<file path="src/rtl/sti_serializer_p_if.sv">
// Load/ready request and serial-output bundle for sti_serializer_p.
// master drives the request; slave is the serializer.
interface sti_serializer_p_if #(
    parameter int unsigned DATA_W    = 16,
    parameter int unsigned MAX_BYTES = 4
);
    localparam int unsigned LEN_W = (MAX_BYTES > 1) ? $clog2(MAX_BYTES) : 1;
    localparam int unsigned CNT_W = $clog2(8 * MAX_BYTES + 1);

    logic              load;
    logic [DATA_W-1:0] pi_data;
    logic [LEN_W-1:0]  pi_length;
    logic              pi_fill;
    logic              pi_low;
    logic              pi_msb;
    logic              ready;
    logic              so_data;
    logic              so_valid;
    logic              done;
    logic [CNT_W-1:0]  out_bit;

    modport master (
        output load, pi_data, pi_length, pi_fill, pi_low, pi_msb,
        input  ready, so_data, so_valid, done, out_bit
    );

    modport slave (
        input  load, pi_data, pi_length, pi_fill, pi_low, pi_msb,
        output ready, so_data, so_valid, done, out_bit
    );
endinterface

</file>
<file path="src/rtl/sti_serializer_p.sv">
// Parametrised parallel-in/serial-out transmitter with load/ready handshake and done strobe.
// Define STI_PARITY_EN to append an even-parity bit after each frame.
module sti_serializer_p #(
    parameter int unsigned DATA_W    = 16,
    parameter int unsigned MAX_BYTES = 4
) (
    input  logic             clk,
    input  logic             reset,
    sti_serializer_p_if.slave bus
);
    localparam int unsigned LEN_W   = (MAX_BYTES > 1) ? $clog2(MAX_BYTES) : 1;
    localparam int unsigned CNT_W   = $clog2(8 * MAX_BYTES + 1);
    localparam int unsigned FRAME_W = 8 * MAX_BYTES;
    localparam logic [LEN_W-1:0] MAX_LEN    = LEN_W'(MAX_BYTES - 1);
    localparam logic [CNT_W-1:0] DATA_BITS  = CNT_W'(DATA_W);
    localparam logic [CNT_W-1:0] FRAME_BITS = CNT_W'(FRAME_W);

    typedef enum logic [1:0] {StIdle, StShift, StParity, StDone} state_e;

    state_e             state_q, state_d;
    logic [FRAME_W-1:0] frame_q, frame_d;
    logic [CNT_W-1:0]   cnt_q, cnt_d;
    logic [CNT_W-1:0]   fbits_q, fbits_d;
    logic               msb_q, msb_d;
`ifdef STI_PARITY_EN
    logic               parity_q, parity_d;
`endif

    logic [LEN_W-1:0]   len_clamp;
    logic [CNT_W-1:0]   f_new;
    logic [FRAME_W-1:0] data_ext, frame_mask, frame_new;

    always_comb begin
        len_clamp  = (bus.pi_length > MAX_LEN) ? MAX_LEN : bus.pi_length;
        f_new      = CNT_W'({len_clamp, 3'b000}) + CNT_W'(8);
        data_ext   = FRAME_W'(bus.pi_data);
        frame_mask = ~({FRAME_W{1'b1}} << f_new);
        if (f_new < DATA_BITS) begin
            frame_new = (bus.pi_low ? (data_ext >> (DATA_BITS - f_new)) : data_ext) & frame_mask;
        end else if ((f_new > DATA_BITS) && bus.pi_fill) begin
            frame_new = data_ext << (f_new - DATA_BITS);
        end else begin
            frame_new = data_ext;
        end
        // MSB-first frames are left-aligned so the next bit is always the register's top bit
        if (bus.pi_msb) begin
            frame_new = frame_new << (FRAME_BITS - f_new);
        end
    end

    always_comb begin
        state_d      = state_q;
        frame_d      = frame_q;
        cnt_d        = cnt_q;
        fbits_d      = fbits_q;
        msb_d        = msb_q;
`ifdef STI_PARITY_EN
        parity_d     = parity_q;
`endif
        bus.ready    = 1'b0;
        bus.so_data  = 1'b0;
        bus.so_valid = 1'b0;
        bus.done     = 1'b0;
        bus.out_bit  = fbits_q;

        unique case (state_q)
            StIdle: begin
                bus.ready = 1'b1;
                if (bus.load) begin
                    state_d  = StShift;
                    frame_d  = frame_new;
                    cnt_d    = '0;
                    fbits_d  = f_new;
                    msb_d    = bus.pi_msb;
`ifdef STI_PARITY_EN
                    parity_d = ^frame_new;
`endif
                end
            end
            StShift: begin
                bus.so_valid = 1'b1;
                bus.so_data  = msb_q ? frame_q[FRAME_W-1] : frame_q[0];
                frame_d      = msb_q ? (frame_q << 1) : (frame_q >> 1);
                cnt_d        = cnt_q + CNT_W'(1);
                if (cnt_q == fbits_q - CNT_W'(1)) begin
                    cnt_d = '0;
`ifdef STI_PARITY_EN
                    state_d = StParity;
`else
                    state_d = StDone;
`endif
                end
            end
`ifdef STI_PARITY_EN
            StParity: begin
                bus.so_valid = 1'b1;
                bus.so_data  = parity_q;
                state_d      = StDone;
            end
`endif
            StDone: begin
                bus.done = 1'b1;
                state_d  = StIdle;
                fbits_d  = '0;
                frame_d  = '0;
            end
            default: begin
                state_d = StIdle;
            end
        endcase
    end

    always_ff @(posedge clk) begin
        if (reset) begin
            state_q  <= StIdle;
            frame_q  <= '0;
            cnt_q    <= '0;
            fbits_q  <= '0;
            msb_q    <= 1'b0;
`ifdef STI_PARITY_EN
            parity_q <= 1'b0;
`endif
        end else begin
            state_q  <= state_d;
            frame_q  <= frame_d;
            cnt_q    <= cnt_d;
            fbits_q  <= fbits_d;
            msb_q    <= msb_d;
`ifdef STI_PARITY_EN
            parity_q <= parity_d;
`endif
        end
    end
endmodule

</file>
<file path="src/flat_wrapper.sv">
// flat-port wrapper written by rule: the top's interface ports become plain ports
module sti_serializer_p_flat 
#(
    parameter int unsigned DATA_W    = 16,
    parameter int unsigned MAX_BYTES = 4
)
  (clk, reset, bus_load, bus_pi_data, bus_pi_length, bus_pi_fill, bus_pi_low, bus_pi_msb, bus_ready, bus_so_data, bus_so_valid, bus_done, bus_out_bit);
  sti_serializer_p_if #(.DATA_W(DATA_W), .MAX_BYTES(MAX_BYTES)) bus_i ();
  input  logic clk;
  input  logic reset;
  input wire logic [$bits(bus_i.load)-1:0] bus_load;
  input wire logic [$bits(bus_i.pi_data)-1:0] bus_pi_data;
  input wire logic [$bits(bus_i.pi_length)-1:0] bus_pi_length;
  input wire logic [$bits(bus_i.pi_fill)-1:0] bus_pi_fill;
  input wire logic [$bits(bus_i.pi_low)-1:0] bus_pi_low;
  input wire logic [$bits(bus_i.pi_msb)-1:0] bus_pi_msb;
  output wire logic [$bits(bus_i.ready)-1:0] bus_ready;
  output wire logic [$bits(bus_i.so_data)-1:0] bus_so_data;
  output wire logic [$bits(bus_i.so_valid)-1:0] bus_so_valid;
  output wire logic [$bits(bus_i.done)-1:0] bus_done;
  output wire logic [$bits(bus_i.out_bit)-1:0] bus_out_bit;
  assign bus_i.load = bus_load;
  assign bus_i.pi_data = bus_pi_data;
  assign bus_i.pi_length = bus_pi_length;
  assign bus_i.pi_fill = bus_pi_fill;
  assign bus_i.pi_low = bus_pi_low;
  assign bus_i.pi_msb = bus_pi_msb;
  assign bus_ready = bus_i.ready;
  assign bus_so_data = bus_i.so_data;
  assign bus_so_valid = bus_i.so_valid;
  assign bus_done = bus_i.done;
  assign bus_out_bit = bus_i.out_bit;
  sti_serializer_p #(.DATA_W(DATA_W), .MAX_BYTES(MAX_BYTES)) u_core (.clk(clk), .reset(reset), .bus(bus_i));
endmodule
</file>
<file path="config.mk">
export PLATFORM = asap7
export DESIGN_NAME = sti_serializer_p_flat
export DESIGN_NICKNAME = d
export VERILOG_FILES = /design/src/rtl/sti_serializer_p_if.sv /design/src/rtl/sti_serializer_p.sv /design/src/flat_wrapper.sv
export SDC_FILE = /design/constraint.sdc
export NUM_CORES = 1
export LEC_CHECK = 0
export ABC_AREA = 1
export BUFFER_PORTS_ARGS = -buffer_cell BUFx3_ASAP7_75t_R
export CORE_MARGIN = 2.5
export CORE_UTILIZATION = 40
export CORNER = BC
export DETAILED_ROUTE_END_ITERATION = 10
export GPL_TIMING_DRIVEN = 0
export PLACE_DENSITY_LB_ADDON = 0.12
export SLEW_MARGIN = 20
export SYNTH_ARGS = -nofsm -noshare
export SYNTH_HDL_FRONTEND = slang
export SYNTH_SLANG_ARGS = --single-unit
</file>
<file path="constraint.sdc">
# times in ps, capacitances in fF
create_clock -name clk -period 518 [get_ports clk]
set_input_delay 77.7 -clock clk [delete_from_list [all_inputs] [get_ports clk]]
set_output_delay 77.7 -clock clk [all_outputs]
set_load 2 [all_outputs]
</file>
==> summary.txt <==
clock buffer depth -> 2
CTS tree -> built
Max-Cap Viols -> 0
Seq cells post-synth -> 44
Diodes inserted -> 0
sequential share of the synthesized area -> 21.8%
number of global-route vias before repair -> 4,226
startpoint types -> register
relative slew slack -> 75.3%
root buf cell -> BUFx4
Clk pin slew, worst setup/hold paths -> 19 ps
IO Count -> 34
final cycle utilization of the critical path -> 57.0%
DIE HEIGHT -> 17.1 um
post-CTS setup repair buffer count -> 0
synth unique cells -> 29
DRT Pass-1 Iters -> 3
Yosys warnings -> 1
routability cong. -> 0.572
Area Growth Syn to Fin -> 8.81%
vias per std cell -> 7.18
Final nets -> 573
Detailed Route WL -> 1470 um
number of port buffers -> 20
first-pass GRT wire length -> 2260 um
CP Data Arrival Time -> 217 ps
Slew Viols, Final -> 0
Setup violations, final -> 0
fillers -> 768
vias post-DR -> 4,582
Die Area -> 293 um2
Critical R2R Launch -> u_core.state_q[1]$_SDFFE_PP0P_
M4 WL -> 110 um
DRC viols -> 0
r2r worst-path depth -> 7
routed wl M3 -> 722 um
Reg area -> 12.8 um2
total power -> 0.366 mW
Pwr Density -> 5720 nW/um2
Lkg Pwr -> 37.3 nW
setup TNS -> 0 ps
async set or reset register ratio after synthesis -> 0%
Synth top area share -> 21.8%
min-delay src -> u_core.cnt_q[1]$_SDFFE_PP0P_
Main synth FF type -> DFFHQNx1
Worst VDD drop -> 1370 uV
chip width -> 17.1 um
final hold violations -> 0
Crit Path Class -> reg2out
WHS Path Cells -> 1
worst hold path type -> reg2reg
# rows -> 44
unrepaired setup endpoints after global routing -> no
CTS resizes -> 0
outcome -> finished, final reports clean
Syn Area/Cell -> 0.113 um2
multi-input logic area -> 40.2 um2
count leader, synth -> AO21x1
Period minus WS final -> 295 ps
largest net degree at the start of global routing -> 13
Max Fclk -> 3.39 GHz
WHS Endpoint -> u_core.cnt_q[1]$_SDFFE_PP0P_
Clock Skew -> 2.36 ps
Mapped Area -> 58.8 um2
CTS Buf Count -> 5
post-detail-place hpwl -> 1180 um
top cells by area, synth -> DFFHQNx1 (22%), AOI21x1 (13%), AO21x1 (13%)
Post-Synthesis Cells -> 520
M2 wire length -> 591 um
critical-path maximum fanout -> 10
area leader, netlist -> DFFHQNx1
DR WL/cell -> 2.30 um
GRT overflow -> 0
post-route ant nets -> 0
core area -> 143 um2
starting density of the core -> 41.1%
Reg2Reg Setup Slack -> 322 ps
clock latency on the worst-skew pair -> 44 ps
Commonest cells post-synth -> AO21x1 (88), NAND2x1 (80), AOI21x1 (68)
H-tree depth -> 2
CTS sink count -> 44
critical path data required time -> 440 ps
first-iteration detailed-routing DRC count -> 84
reg2reg end -> u_core.frame_q[15]$_SDFFE_PP0P_
Hold-fix buffers, CTS -> 0
gr usage total -> 5.99%
Crit. End Element -> output port
layout cell share with drive strength beyond 1 -> 24.7%
Slew @ Worst Pin -> 79.0 ps
-- sequential cells by signal, summed over array words and instances (netlist names) --
register	count
u_core.bus.out_bit	3
u_core.cnt_q	6
u_core.frame_q	32
u_core.msb_q	1
u_core.state_q	2
-- placed cells by master, fill, tap and decap left out, types with 14 or more instances in the layout --
master,count
BUFx3,24
INVx1,32
AND2x2,28
AOI21x1,68
OA21x2,14
BUFx2,34
NOR2x1,27
OAI21x1,49
NAND2x1,80
AO21x1,88
DFFHQNx1,44
-- stage by stage --
step                      setup slack (ps)  util, %  cells  cell area [um2]  hold WS (ps)
after global placement                 273     44.2    630             63.2          43.5
after floorplan                        299        -    522             58.9          42.0
after CTS                              222     44.7    638             63.9          45.3
final                                  223     44.7    638             63.9          45.7
after global routing                   215     44.7    638             63.9          47.0
after detailed placement               273     44.2    630             63.2          45.0
-- worst max-delay path: stages, from the launching register on --
cell	delay (ps)
DFFHQNx1	49
INVx2	15
AND2x4	22
INVx3	11
BUFx2	27
AO21x1	22
AOI21x1	10
BUFx3	15
-- worst max path at each step --
stage	startpoint	to	slack (ps)
floorplan	u_core.state_q[0]$_SDFFE_PP0P_	bus_so_data	299
global placement	u_core.state_q[0]$_SDFFE_PP0P_	bus_so_data	273
detailed placement	u_core.state_q[0]$_SDFFE_PP0P_	bus_so_data	273
CTS	u_core.state_q[0]$_SDFFE_PP0P_	bus_so_data	222
global route	u_core.state_q[0]$_SDFFE_PP0P_	bus_so_data	215
finish	u_core.state_q[0]$_SDFFE_PP0P_	bus_so_data	223
-- cells by family after synthesis --
logic type	count (synthesis)	share of synthesized area, %
compound gates	230	42.1
simple gates	158	24.6
buf+inv	81	9.72
flops	44	21.8
xor+xnor	6	1.64
other cells	1	0.0744
-- area by class of cell --
class / instances / share of cell area (%)
flip-flops and latches: 44 / 20.1
inverters: 38 / 2.83
clock buffers: 8 / 1.21
repair buffers: 20 / 2.74
well taps: 88 / 4.01
multi-input cells: 394 / 62.8
plain buffers: 43 / 6.11
tie cells: 3 / 0.205
-- report_power, final --
part / internal [mW] / switching [mW] / total (mW) / leakage, nW
registers: 0.140 / 0.00892 / 0.149 / 7.13
logic: 0.0575 / 0.0825 / 0.140 / 29.6
clock network: 0.0328 / 0.0445 / 0.0774 / 0.554
total: 0.230 / 0.136 / 0.366 / 37.3
-- metal layers --
| metal | track usage [%] | vias up | part of all wire [%] |
|---|---|---|---|
| M3 | 11.9 | 192 | 49 |
| M5 | 1.93 | 2 | 3.1 |
| M7 | 0 | - | 0 |
| M4 | 1.68 | 33 | 7.5 |
| M6 | 0 | 2 | 0 |
| M2 | 13.4 | 2549 | 40 |
| M1 | - | 1804 | - |
No activity file was read; power rests on OpenSTA's default activity.
